[config.mk]
export PLATFORM = asap7
export DESIGN_NAME = pipe_stage_elastic
export DESIGN_NICKNAME = d
export VERILOG_FILES = /design/src/rtl/pipe_pkg.sv /design/src/rtl/pipe_slot.sv /design/src/rtl/pipe_stage_elastic.sv
export SDC_FILE = /design/constraint.sdc
export NUM_CORES = 1
export LEC_CHECK = 0
export BUFFER_PORTS_ARGS = -buffer_cell BUFx2_ASAP7_75t_R
export CORE_ASPECT_RATIO = 1.75
export CORE_UTILIZATION = 57
export CORNER = TC
export CTS_CLUSTER_DIAMETER = 10
export DETAILED_ROUTE_END_ITERATION = 10
export PLACE_DENSITY = 0.82
export SLEW_MARGIN = 10
export SYNTH_ARGS = -nofsm -noshare
export SYNTH_HDL_FRONTEND = slang
export SYNTH_SLANG_ARGS = --single-unit
[constraint.sdc]
# times in ps, capacitances in fF
create_clock -name clk -period 333 [get_ports clk]
set_clock_uncertainty 20 [all_clocks]
set_input_delay 49.95 -clock clk [delete_from_list [all_inputs] [get_ports clk]]
set_output_delay 49.95 -clock clk [all_outputs]
set_load 0.5 [all_outputs]
[src/rtl/pipe_pkg.sv]
// Shared types and constants for the elastic pipeline stage.
package pipe_pkg;

   typedef enum logic [1:0] {
      PS_EMPTY = 2'd0,
      PS_ONE   = 2'd1,
      PS_TWO   = 2'd2
   } pipe_state_e;

   localparam int PIPE_CNT_W = 2;

   // Fill bit for the default NOP payload; BUBBLE defaults to all copies of it.
   localparam logic PIPE_NOP_BIT = 1'b0;

   function automatic logic [PIPE_CNT_W-1:0] state_count(input pipe_state_e s);
      logic [PIPE_CNT_W-1:0] c;
      case (s)
         PS_ONE:  c = 2'd1;
         PS_TWO:  c = 2'd2;
         default: c = 2'd0;
      endcase
      return c;
   endfunction

endpackage

[src/rtl/pipe_slot.sv]
// One payload slot: load-enabled register that clears to the bubble value.
module pipe_slot
   import pipe_pkg::*;
#(
   parameter int                WIDTH  = 32,
   parameter logic [WIDTH-1:0]  BUBBLE = {WIDTH{PIPE_NOP_BIT}}
) (
   input  logic             clk,
   input  logic             reset,
   input  logic             clear,
   input  logic             load,
   input  logic [WIDTH-1:0] d,
   output logic [WIDTH-1:0] q
);

   // Reset and clear both return the slot to the bubble; otherwise load when asked.
   always_ff @(posedge clk) begin
      if (reset || clear) begin
         q <= BUBBLE;
      end else if (load) begin
         q <= d;
      end
   end

endmodule

[src/rtl/pipe_stage_elastic.sv]
// Elastic pipeline stage: valid/ready handshake, flush-to-bubble and an
// optional two-entry skid buffer that makes in_ready a pure flop output.
//
// state    | meaning
// ---------+----------------------------------------------
// PS_EMPTY | no entry held, out_data shows BUBBLE
// PS_ONE   | head entry in main slot
// PS_TWO   | head in main, next entry in skid (SKID=1 only)
module pipe_stage_elastic
   import pipe_pkg::*;
#(
   parameter int               WIDTH  = 32,
   parameter int               SKID   = 1,
   parameter logic [WIDTH-1:0] BUBBLE = {WIDTH{PIPE_NOP_BIT}}
) (
   input  logic                  clk,
   input  logic                  reset,
   input  logic                  flush,
   input  logic                  in_valid,
   output logic                  in_ready,
   input  logic [WIDTH-1:0]      in_data,
   output logic                  out_valid,
   input  logic                  out_ready,
   output logic [WIDTH-1:0]      out_data,
   output logic [PIPE_CNT_W-1:0] count
);

   pipe_state_e      state;
   pipe_state_e      state_next;
   logic             in_ready_q;
   logic             in_fire;
   logic             out_fire;
   logic             main_load;
   logic [WIDTH-1:0] main_d;
   logic             skid_load;
   logic [WIDTH-1:0] skid_d;
   logic [WIDTH-1:0] skid_q;

   assign out_valid = (state != PS_EMPTY);
   assign count     = state_count(state);

   // With the skid buffer, ready comes straight from a flop; without it the
   // stage can only take a word when the head is leaving (or absent).
   assign in_ready  = (SKID != 0) ? in_ready_q : (!out_valid || out_ready);

   assign in_fire   = in_valid && in_ready;
   assign out_fire  = out_valid && out_ready;

   // Next state and slot load decisions from the two handshakes.
   always_comb begin
      state_next = state;
      main_load  = 1'b0;
      main_d     = in_data;
      skid_load  = 1'b0;
      skid_d     = in_data;
      case (state)
         PS_EMPTY: begin
            if (in_fire) begin
               state_next = PS_ONE;
               main_load  = 1'b1;
            end
         end
         PS_ONE: begin
            if (in_fire && out_fire) begin
               main_load = 1'b1;
            end else if (in_fire && (SKID != 0)) begin
               state_next = PS_TWO;
               skid_load  = 1'b1;
            end else if (out_fire) begin
               state_next = PS_EMPTY;
               main_load  = 1'b1;
               main_d     = BUBBLE;
            end
         end
         PS_TWO: begin
            if (out_fire) begin
               state_next = PS_ONE;
               main_load  = 1'b1;
               main_d     = skid_q;
               skid_load  = 1'b1;
               skid_d     = BUBBLE;
            end
         end
         default: begin
            state_next = PS_EMPTY;
         end
      endcase
   end

   // Control FSM with registered in_ready; reset outranks flush, both empty the stage.
   always_ff @(posedge clk) begin
      if (reset || flush) begin
         state      <= PS_EMPTY;
         in_ready_q <= 1'b1;
      end else begin
         state      <= state_next;
         in_ready_q <= (state_next != PS_TWO);
      end
   end

   pipe_slot #(
      .WIDTH  (WIDTH),
      .BUBBLE (BUBBLE)
   ) u_main (
      .clk   (clk),
      .reset (reset),
      .clear (flush),
      .load  (main_load),
      .d     (main_d),
      .q     (out_data)
   );

   generate
      if (SKID != 0) begin : g_skid
         pipe_slot #(
            .WIDTH  (WIDTH),
            .BUBBLE (BUBBLE)
         ) u_skid (
            .clk   (clk),
            .reset (reset),
            .clear (flush),
            .load  (skid_load),
            .d     (skid_d),
            .q     (skid_q)
         );
      end else begin : g_no_skid
         assign skid_q = BUBBLE;
      end
   endgenerate

endmodule
**Word-level counts from Yosys, hierarchy flattened**

Index checks and enable logic that the tools add are counted.

- Eq/ne operators: 3
- Mux-type cells: 20
- Reductions and logical operators: 6

Operators with widths:

| kind | count |
|---|---|
| $mux W32 | 5 |
| $pmux W32 S2 | 1 |
| $mux W2 | 5 |
| $pmux W2 S3 | 1 |
| $mux W1 | 5 |
| $pmux W2 S2 | 1 |
| $logic_and A1 B1 Y1 | 3 |
| $pmux W1 S3 | 1 |
| $eq A2 B1 Y1 const B | 1 |
| $eq A2 B2 Y1 const B | 1 |
| $logic_not A2 Y1 | 1 |
| $ne A2 B2 Y1 const B | 1 |
| $pmux W1 S2 | 1 |
| $reduce_bool A2 Y1 | 1 |
| $logic_or A1 B1 Y1 | 1 |

- Register bits: 67
- Bits of input ports: 37
- Output and inout bits: 36

**Logic depth before layout (Yosys ltp)**

Gate-level depths: netlist of the first run.

- Depth in word-level cells: 7
- Mapped depth: 7

**Hierarchy**

Synthesis of the first run repeated with hierarchy kept, for this count alone.

- Cell total of the unflattened synthesis: 484
- Area total of the unflattened synthesis: 59.122 um^2

By module, submodules not included:

| module | instances | cells an instance | area each (um^2) |
|---|---|---|---|
| pipe_slot | 2 | 171 | 21.564 |
| pipe_stage_elastic | 1 | 142 | 15.994 |

**Worst setup path after synthesis of the first run**

OpenSTA, ideal clock, no wires.

- Path kind: reg2reg
- Start point: reg state[1]
- End point: reg u_main.q[24]
- Setup time: 20.4 ps
- Data arrival time: 235.4 ps
- Data required time: 292.6 ps
- Path slack: 57.3 ps
- Stages on the path, launching flop included: 7
- Buffers on the path: 2
- Clock period less this slack: 275.7 ps
- Cells stage by stage: DFFHQNx1 -> BUFx3 -> AND3x1 -> OR3x2 -> BUFx6f -> OA211x2 -> AOI211x1

- Word-level cells in the longest chain between the ends: 6
- Elaborated cells between the ends (all ways): 15
- Those cells by class: 2 x eq/ne; 9 x mux; 4 x reduce/logical

RTL lines:

| item | line | source |
|---|---|---|
| start, declared | pipe_stage_elastic.sv:28 | `pipe_state_e state;` |
| start signal, assigned | pipe_stage_elastic.sv:96 | `state <= state_next;` |
| $reduce_bool A2 Y1 | pipe_stage_elastic.sv:39 | `assign out_valid = (state != PS_EMPTY);` |
| $logic_and A1 B1 Y1 | pipe_stage_elastic.sv:47 | `assign out_fire = out_valid && out_ready;` |
| $mux W1 / $mux W32 (equally long branches) | pipe_stage_elastic.sv:69, pipe_stage_elastic.sv:76 |  |
| $mux W1 / $mux W32 (equally long branches) | pipe_stage_elastic.sv:66 | `end else if (in_fire && (SKID != 0)) begin` |
| $mux W1 / $mux W32 (equally long branches) | pipe_stage_elastic.sv:64 | `if (in_fire && out_fire) begin` |
| $pmux W1 S3 / $pmux W32 S2 (equally long branches) | pipe_stage_elastic.sv:56 | `case (state)` |
| end signal, assigned | pipe_slot.sv:19 | `q <= BUBBLE;` |
| end signal, assigned | pipe_slot.sv:21 | `q <= d;` |
| end, declared | pipe_slot.sv:13 | `output logic [WIDTH-1:0] q` |

Several ways; a longest one is shown, not always the timed one.
A chain may end at the register's enable or synchronous reset.

**Worst setup path after layout of the first run**

- Start point: reg state[0]
- End point: out out_valid

- Word-level cells in the longest chain between the ends: 1

RTL lines:

| item | line | source |
|---|---|---|
| $reduce_bool A2 Y1 | pipe_stage_elastic.sv:39 |  |
| end, declared | pipe_stage_elastic.sv:22 | `output logic out_valid,` |

Every way passes these cells.

==> impl_metrics.py, run 1 <==
metrics = {
    "synth": {
        "synth_top_flop_cell": "DFFHQNx1",
        "yosys.area.top_type": "DFFHQNx1",
        "syn-cell-area_sq_um": 57.6,
        "netlist_top_cells_count": "INVx1, DFFHQNx1, OR3x1",
        "yosys_warnings": 1,
        "async_reset_ff_frac": 0,
        "synth_seq_area_share": 0.339,
        "synth_top_area_frac": 0.339,
        "syn_area_per_cell_sq_um": 0.115,
        "synth_nets": 536,
        "synth_most_common_cell": "INVx1",
        "yosys.cell_types.count": 25,
        "yosys-top-cells-area": "DFFHQNx1, OR3x1, OA21x2",
        "syn_inst": 499,
        "ys_seq_elements": 67,
    },
    "job": {
        "maxCapViolCount": 0,
    },
    "grt": {
        "grtUsageTotal": 0.106,
        "grt_max_degree": 52,
        "grt_pass1_wl_um": 1980,
        "grt_overflow": 0,
        "grt_pass1_vias": 4519,
    },
    "timing": {
        "finalCritPeriodShare": 0.981,
        "fmax_mhz": 3060,
        "maxSlewHeadroom": 0.662,
        "rsz0062_at_grt": "no",
        "worstMarginPinSlew_ps": 108,
        "hold_viol": 0,
        "drv_slew": 0,
        "setup_violations": 0,
        "setup_tns_ps": 0,
        "min_period_ps": 327,
    },
    "clock_tree": {
        "numCtsBuffers": 9,
        "cts.clk_slew.worst_paths_ps": 21,
        "cts_root_buffer": "BUFx4",
        "clockBufferDepth": 2,
        "clock-sinks": 67,
        "clock_latency_ps": 62,
        "h-tree-depth": 3,
        "cts_tree": "built",
    },
    "worst_hold_path": {
        "min_path_type": "input pin to register",
    },
    "finish": {
        "drive_above_1_share": 0.354,
        "n_fill_cell": 549,
        "fin_nets": 626,
        "antenna_cells": 0,
        "area_growth_pct": 17.3,
        "post-route-util": 0.689,
        "stdcell_count": 687,
    },
    "floorplan": {
        "die_w_um": 9.60,
        "io_pins": 73,
        "core-area_sq_um": 98.0,
        "die_area_sq_um": 147,
        "core.rowCount": 48,
        "die_h_um": 15.3,
        "initial_core_util": 0.587,
    },
    "route": {
        "drt_wl_total_um": 1230,
        "vias": 4829,
        "drc_errors": 0,
        "drtIter0Drc": 102,
        "dr_wl_m4_um": 131,
        "m3WireLength_um": 672,
        "firstDrtPassIters": 4,
        "top_layer": "M5",
        "wirelength_m2_um": 370,
        "antenna_left": 0,
        "via_per_inst": 7.03,
        "avgRoutedWirePerCell_um": 1.79,
    },
    "setup_path": {
        "cp.required_ps": 263,
        "cp.arrival_ps": 257,
        "r2r_setup_slack_ps": 11,
        "cp_slowest_cell": "DFFHQNx2",
        "critical_path_peak_fanout": 47,
        "path_cells": "BUFx4f, NAND2x1, BUFx2",
        "end_kind": "output port",
        "path_class": "register to output port",
        "cpPeakStageDelay_ps": 86,
        "cp-start-kind": "register",
    },
    "placement": {
        "dpl.cell_count": 638,
        "gp_congestion": 0.544,
        "hpwl_um": 832,
        "portBuffers": 72,
    },
    "power_and_ir_drop": {
        "power_density_nw_per_um2": 7000,
        "irDropWorstVdd_mv": 1.86,
        "power_leakage_nw": 62.1,
    },
    "outcome": {
        "outcome": "finished, final reports clean",
    },
}
-- state kept, by name, indices dropped and copies added, names as in the netlist --
register	count
in_ready	1
g_skid.u_skid.q	32
u_main.q	32
state	2
-- layer usage --
metal  vias to the layer above  GRT usage
M1                        1899          -
M2                        2554      0.195
M3                         317      0.242
M4                          59     0.0355
M5                           0     0.0378
M6                           0          0
M7                           -          0
-- kinds of logic after synthesis --
group	after synthesis	synth area share
compound gates	152	0.288
xor+xnor	1	0.00279
buf+inv	116	0.119
flops	67	0.339
simple gates	163	0.252
-- path summary, 6_finish.rpt --
check | start | cells after the start | to
max reg2reg | state[0] | 6 | u_main.q[16]
max | state[0] | 3 | out_valid
min reg2reg | u_main.q[24] | 1 | u_main.q[24]
min | in_data[25] | 4 | g_skid.u_skid.q[25]
-- area by class of cell --
type | count | area [sq um] | share of cell area
clock buffer | 13 | 1.25 | 0.0186
inverter | 70 | 3.08 | 0.0456
multi-input combinational | 316 | 31.2 | 0.462
sequential | 67 | 19.6 | 0.290
tap | 96 | 2.80 | 0.0415
timing repair buffer | 125 | 9.61 | 0.142
-- critical path: cells and delay by family, from the launching register on --
kind,cells,cell delay (ps)
flops,1,86
buf+inv,2,73
simple gates,1,24
-- cell usage in the layout (no fill, tap or decap) --
cell        n
AND2x2      4
AND3x1     52
AND4x1      1
AO21x1     27
AO221x1     1
AO32x1     25
AOI211x1    6
AOI21x1    34
BUFx2     108
BUFx3      16
BUFx4       9
BUFx4f      2
BUFx6f      3
DFFHQNx1   65
DFFHQNx2    2
INVx1      69
INVx2       1
NAND2x1    34
NAND2x2     1
NOR2x1      2
NOR2x2      1
NOR3x1      1
OA211x2     7
OA21x2     52
OR2x2       1
OR3x1      65
OR3x2       1
XOR2x2      1
-- stage by stage --
stage	hold WS (ps)	worst slack [ps]	instance area, sq um	power (mW)
2_1_floorplan	36.4	57.3	57.6	0.313
3_3_place_gp	38.3	22.8	63.5	0.333
3_5_place_dp	38.4	18.8	63.5	0.333
4_1_cts	8.66	5.06	67.2	0.472
5_1_grt	7.70	0.526	67.5	0.483
6_report	9.94	6.43	67.5	0.473
-- timing repair --
item	in CTS	in global routing
endpoints found under the setup margin	2	1
hold buffers	33	0
setup buffers	0	3
gates cloned	0	0
endpoints found under the hold margin	33	0
resized for setup	3	0
-- power breakdown --
group,internal (mW),leakage (nW),total [mW],switching (mW)
Sequential,0.243,14.8,0.246,0.00239
Combinational,0.0408,45.9,0.0855,0.0447
Clock,0.0628,1.42,0.141,0.0786
Power figures use the tool's default switching activity.
==> run 2, diff against run 1 <==
--- a/config.mk
+++ b/config.mk
@@ -7,12 +7,14 @@
 export LEC_CHECK = 0
 export BUFFER_PORTS_ARGS = -buffer_cell BUFx2_ASAP7_75t_R
 export CORE_ASPECT_RATIO = 1.75
-export CORE_UTILIZATION = 57
+export CORE_UTILIZATION = 58
 export CORNER = TC
 export CTS_CLUSTER_DIAMETER = 10
 export DETAILED_ROUTE_END_ITERATION = 10
-export PLACE_DENSITY = 0.82
+export PLACE_DENSITY = 0.83
 export SLEW_MARGIN = 10
 export SYNTH_ARGS = -nofsm -noshare
 export SYNTH_HDL_FRONTEND = slang
+export SYNTH_HIERARCHICAL = 1
+export SYNTH_MINIMUM_KEEP_SIZE = 0
 export SYNTH_SLANG_ARGS = --single-unit
==> run 2 against run 1 <==
  * Wire length decreased by 18%
  * First-iteration DRC count decreased by 52%
  * Via count decreased by 19%
  * Combinational power increased by 9.9%
  * Core utilization decreased by 1.9 points
  * Setup slack improved by 16 ps
  * Sequential cell count unchanged
  * Cell count decreased by 6.0%
  * Synthesized cell count decreased by 3.0%
  * Sequential share of layout area increased by 0.18 points
  * Sequential power about the same
  * Largest cell class unchanged
  * Highest routed layer unchanged
==> impl_metrics.py, run 2 <==
metrics = {
    "synth": {
        "syn_inst": 484,
        "synth_nets": 521,
        "synth-simple-area-share": 0.275,
        "async_reset_ff_frac": 0,
        "synth-xor-area-share": 0,
        "syn-cell-area_sq_um": 59.1,
        "synth_seq_area_share": 0.330,
        "yosys.cell_types.count": 23,
        "netlist_top_cells_count": "AND2x2, DFFHQNx1, INVx1, NOR2x1, OA21x2",
        "yosys.area.top_type": "DFFHQNx1",
        "synth_adder_area_share": 0,
        "yosys-top-cells-area": "DFFHQNx1, AND2x2, OA21x2",
        "synth_top_flop_cell": "DFFHQNx1",
        "synth_top_area_frac": 0.330,
        "synth_most_common_cell": "AND2x2",
        "synth_compound_area_frac": 0.266,
        "syn_area_per_cell_sq_um": 0.122,
        "yosys_warnings": 34,
        "ys_seq_elements": 67,
        "synth_comb_area_leader": "simple AND/OR/NAND/NOR gates",
    },
    "route": {
        "dr_wl_m4_um": 76,
        "firstDrtPassIters": 4,
        "avgRoutedWirePerCell_um": 1.56,
        "antenna_left": 0,
        "drt_wl_total_um": 1010,
        "wirelength_m2_um": 341,
        "vias": 3932,
        "m3WireLength_um": 542,
        "drc_errors": 0,
        "via_per_inst": 6.09,
        "drtIter0Drc": 49,
    },
    "timing": {
        "worstMarginPinSlew_ps": 97.6,
        "finalCritPeriodShare": 0.931,
        "rsz0062_at_grt": "no",
        "fmax_mhz": 3220,
        "hold_viol": 0,
        "min_period_ps": 310,
        "setup_tns_ps": 0,
        "drv_slew": 0,
        "maxSlewHeadroom": 0.695,
        "setup_violations": 0,
    },
    "finish": {
        "layout.area.seq_sq_um": 19.5,
        "fin_nets": 580,
        "reg_top3": "g_skid.u_skid/q x32, u_main/q x32, state x2",
        "n_fill_cell": 540,
        "layout_common_cells": "AND2x2, BUFx2, INVx1, NOR2x1, DFFHQNx1",
        "drive_above_1_share": 0.538,
        "layout_commonest_cell": "AND2x2",
        "multiInputGateArea_sq_um": 32.0,
        "stdcell_count": 646,
        "area_growth_pct": 13.3,
        "fin_area_sq_um": 67.0,
        "antenna_cells": 0,
    },
    "setup_path": {
        "cpPeakStageDelay_ps": 64,
        "end_kind": "register",
        "path_cells": "BUFx6f, AND2x2, NAND2x1, OAI21x1, BUFx3, AND2x2, OA21x2",
        "critical_path_peak_fanout": 33,
        "cp.required_ps": 372,
        "cp_slowest_cell": "DFFHQNx1",
        "cp-start-kind": "register",
        "cpLargestDelayFamily": "simple AND/OR/NAND/NOR gates",
        "path_class": "register to register",
        "worst_path_most_repeated_cell": "AND2x2",
        "critPathBufInv": 2,
        "cp.arrival_ps": 349,
    },
    "clock_tree": {
        "clock_latency_ps": 62,
        "cts_setup_buffers": 0,
        "clock-sinks": 67,
        "cts_root_buffer": "BUFx4",
        "clockBufferDepth": 2,
        "cts.clk_slew.worst_paths_ps": 24,
        "cts_tree": "built",
        "h-tree-depth": 3,
        "numCtsBuffers": 9,
    },
    "power_and_ir_drop": {
        "irDropWorstVdd_mv": 4.48,
        "power_leakage_nw": 64.3,
        "power_density_nw_per_um2": 8970,
        "power.total_uw": 601,
    },
    "floorplan": {
        "die_area_sq_um": 148,
        "initial_core_util": 0.591,
        "io_pins": 73,
        "die_h_um": 15.4,
        "core.rowCount": 49,
        "die_w_um": 9.63,
        "core-area_sq_um": 100,
    },
    "grt": {
        "grt_max_degree": 35,
        "grt_pass1_vias": 3988,
        "grt_overflow": 0,
        "grtUsageTotal": 0.0891,
        "grt_pass1_wl_um": 1690,
    },
    "placement": {
        "placed_cell_area_sq_um": 64.1,
        "gp_congestion": 0.504,
        "dpl.cell_count": 628,
        "portBuffers": 72,
        "hpwl_um": 734,
    },
    "outcome": {
        "outcome": "finished, final reports clean",
    },
    "job": {
        "maxCapViolCount": 0,
    },
    "worst_hold_path": {
        "min_path_type": "input pin to register",
    },
}
==> run 2: final cells by class <==
class	instances	area share
Clock inverter	2	0.00218
Sequential cell	67	0.292
Tap cell	98	0.0427
Inverter	70	0.0466
Timing Repair Buffer	85	0.100
Multi-Input combinational cell	310	0.477
Clock buffer	14	0.0394
==> run 2: report_power, final <==
group	switching [mW]	internal, mW	total (mW)
Combinational	0.0422	0.0517	0.0940
Clock	0.0927	0.165	0.258
Sequential	0.00415	0.245	0.249
Total	0.139	0.462	0.601
==> run 2: stage by stage <==
stage          hold WS (ps)  utilization  setup WS (ps)
3_5_place_dp           51.6        0.641           28.2
3_3_place_gp           51.8        0.641           35.0
4_1_cts                8.82        0.670           27.9
6_report               9.76        0.670           22.9
5_1_grt                9.22        0.670           11.6
2_1_floorplan          42.8            -           41.1
==> run 2: path summary, 6_finish.rpt <==
| kind | start | end | slack (ps) | depth (start not counted) |
|---|---|---|---|---|
| worst min-delay path | reset | state[0] | 10 | 3 |
| worst max-delay path | state[1] | g_skid.u_skid/q[13] | 23 | 7 |
| worst min register to register | u_main/q[12] | u_main/q[12] | 52 | 2 |
| worst max register to register | state[1] | g_skid.u_skid/q[13] | 23 | 7 |
==> run 2: what timing repair did <==
item,in CTS,in global routing
gates resized for setup,0,0
hold buffers,2,0
endpoints found under the hold margin,1,0
==> run 2: cell families after synthesis <==
family | count (synthesis)
AND/OR/NAND/NOR | 175
AO/OA/AOI/OAI | 135
buffers and inverters | 107
flip-flops | 67
==> run 2: worst min-delay path: cells and delay by family <==
| kind | cells | cell delay (ps) |
|---|---|---|
| AO/OA/AOI/OAI | 1 | 25 |
| AND/OR/NAND/NOR | 1 | 14 |
| buffers and inverters | 1 | 19 |
==> run 2: per-layer routing <==
metal,vias up,share of wire,track usage
M5,0,0.049,0.0353
M6,0,0,0
M2,2048,0.34,0.161
M1,1672,-,-
M3,161,0.54,0.202
M4,51,0.075,0.0305
M7,-,0,0
==> run 3, diff against run 2 <==
--- a/config.mk
+++ b/config.mk
@@ -7,11 +7,11 @@
 export LEC_CHECK = 0
 export BUFFER_PORTS_ARGS = -buffer_cell BUFx2_ASAP7_75t_R
 export CORE_ASPECT_RATIO = 1.75
-export CORE_UTILIZATION = 58
+export CORE_UTILIZATION = 33
 export CORNER = TC
 export CTS_CLUSTER_DIAMETER = 10
 export DETAILED_ROUTE_END_ITERATION = 10
-export PLACE_DENSITY = 0.83
+export PLACE_DENSITY = 0.53
 export SLEW_MARGIN = 10
 export SYNTH_ARGS = -nofsm -noshare
 export SYNTH_HDL_FRONTEND = slang
==> run 3 against run 2 <==
  * Worst hold slack got worse by 1.9 ps
  * Largest power group is now registers
  * Largest cell class unchanged
  * Clock power down 15%
  * Sequential power about the same
  * Critical path type unchanged
==> impl_metrics.py, run 3 (synthesis results as in run 2) <==
metrics = {
    "outcome": {
        "outcome": "finished, final reports clean",
    },
    "worst_hold_path": {
        "min_path_type": "input pin to register",
        "whs_path_depth": 3,
        "hold_end": "state[0]",
        "hold_path_startpoint": "reset",
    },
    "route": {
        "vias": 3895,
        "drtIter0Drc": 87,
        "drc_errors": 0,
        "drt_wl_total_um": 1150,
        "via_per_inst": 5.73,
        "avgRoutedWirePerCell_um": 1.69,
        "firstDrtPassIters": 3,
        "antenna_left": 0,
    },
    "power_and_ir_drop": {
        "power.total_uw": 562,
        "power_density_nw_per_um2": 8330,
        "internal_power_uw": 420,
        "swShare": 0.252,
        "power.switching_uw": 142,
        "p_seq_frac": 0.444,
        "comb_power_share": 0.167,
        "irDropWorstVdd_mv": 3.01,
        "p_clk_frac": 0.390,
        "power_leakage_nw": 63.3,
    },
    "grt": {
        "grt_overflow": 0,
        "grt_pass1_vias": 3902,
        "grtUsageTotal": 0.0608,
        "grt_pass1_wl_um": 1860,
        "grt_max_degree": 51,
    },
    "timing": {
        "worstMarginPinSlew_ps": 99.6,
        "fmax_mhz": 3170,
        "hold_viol": 0,
        "setup_tns_ps": 0,
        "rsz0062_at_grt": "no",
        "finalCritPeriodShare": 0.947,
        "setup_violations": 0,
        "min_period_ps": 315,
        "drv_slew": 0,
        "maxSlewHeadroom": 0.689,
    },
    "finish": {
        "fin_nets": 582,
        "layout_common_cells": "AND2x2, BUFx2, INVx1, NOR2x1, DFFHQNx1",
        "drive_above_1_share": 0.540,
        "stdcell_count": 680,
        "reg_top3": "g_skid.u_skid/q x32, u_main/q x32, state x2",
        "n_fill_cell": 934,
        "layout_commonest_cell": "AND2x2",
        "antenna_cells": 0,
        "area_growth_pct": 14.1,
    },
    "placement": {
        "portBuffers": 72,
        "hpwl_um": 833,
        "gp_congestion": 0.511,
        "dpl.cell_count": 662,
    },
    "clock_tree": {
        "cts_setup_buffers": 0,
        "numCtsBuffers": 9,
        "cts_tree": "built",
        "cts_hold_buf": 2,
        "clockBufferDepth": 2,
        "cts_root_buffer": "BUFx4",
        "cts.clk_slew.worst_paths_ps": 23,
        "h-tree-depth": 3,
        "clock_latency_ps": 63,
        "clock-sinks": 67,
        "cts_resized": 0,
    },
    "setup_path": {
        "reg2reg_from": "state[1]",
        "r2r_setup_slack_ps": 18,
        "cp-start-kind": "register",
        "path_class": "register to register",
        "end_kind": "register",
        "cp.required_ps": 373,
        "reg2reg_depth": 7,
        "cp.arrival_ps": 355,
        "critical_path_peak_fanout": 50,
        "r2r-end": "u_main/q[2]",
    },
    "job": {
        "maxCapViolCount": 0,
    },
    "floorplan": {
        "die_h_um": 19.7,
        "core.rowCount": 65,
        "die_w_um": 12.1,
        "die_area_sq_um": 239,
        "core-area_sq_um": 176,
        "io_pins": 73,
        "initial_core_util": 0.335,
    },
}
## run 3: through the flow
step | utilization | worst slack, ps | area [sq um] | hold slack (ps)
final | 0.383 | 17.7 | 67.4 | 7.85
after global routing | 0.383 | 6.85 | 67.4 | 4.47
after CTS | 0.383 | 24.6 | 67.4 | 5.49
after detailed placement | 0.369 | 23.6 | 65.0 | 52.0
after global placement | 0.369 | 24.9 | 65.0 | 52.0
after floorplan | - | 41.1 | 59.1 | 42.8
## run 3: power by group through the flow
| stage | Sequential, mW | Clock (mW) | Combinational, mW |
|---|---|---|---|
| 6_report | 0.249 | 0.219 | 0.0937 |
| 5_1_grt | 0.250 | 0.230 | 0.0992 |
| 4_1_cts | 0.249 | 0.223 | 0.0952 |
| 3_5_place_dp | 0.260 | 0 | 0.0948 |
| 3_3_place_gp | 0.260 | 0 | 0.0944 |
| 2_1_floorplan | 0.259 | 0 | 0.0835 |
## run 3: critical path, cell delays in order, from the launching register on
cell,delay (ps)
DFFHQNx1,79
INVx2,18
NAND2x1,28
INVx3,21
AO22x2,33
BUFx10,31
AND2x2,38
OA21x2,23
## run 3: worst max-delay path by stage
stage | start | end | slack (ps) | cells past startpoint
detailed placement | state[1] | u_main/q[16] | 24 | 6
global route | state[0] | u_main/q[2] | 7 | 7
floorplan | state[1] | g_skid.u_skid/q[29] | 41 | 8
CTS | state[1] | count[1] | 25 | 4
global placement | state[1] | u_main/q[15] | 25 | 6
finish | state[1] | u_main/q[2] | 18 | 7
## run 3: cell type report
type | count | area, sq um | share of cell area
Multi-Input combinational cell | 310 | 32.0 | 0.474
Sequential cell | 67 | 19.5 | 0.290
Timing Repair Buffer | 87 | 6.71 | 0.0995
Tap cell | 130 | 3.79 | 0.0562
Inverter | 70 | 3.12 | 0.0463
Clock buffer | 13 | 2.03 | 0.0301
Clock inverter | 3 | 0.262 | 0.00389
## run 3: routing by layer
| layer | global-route usage | up-vias | wire, um |
|---|---|---|---|
| M6 | 0 | 0 | 0 |
| M2 | 0.117 | 2042 | 433 |
| M4 | 0.0151 | 53 | 52 |
| M3 | 0.135 | 124 | 611 |
| M1 | - | 1676 | - |
| M7 | 0 | - | 0 |
| M5 | 0.0260 | 0 | 51 |
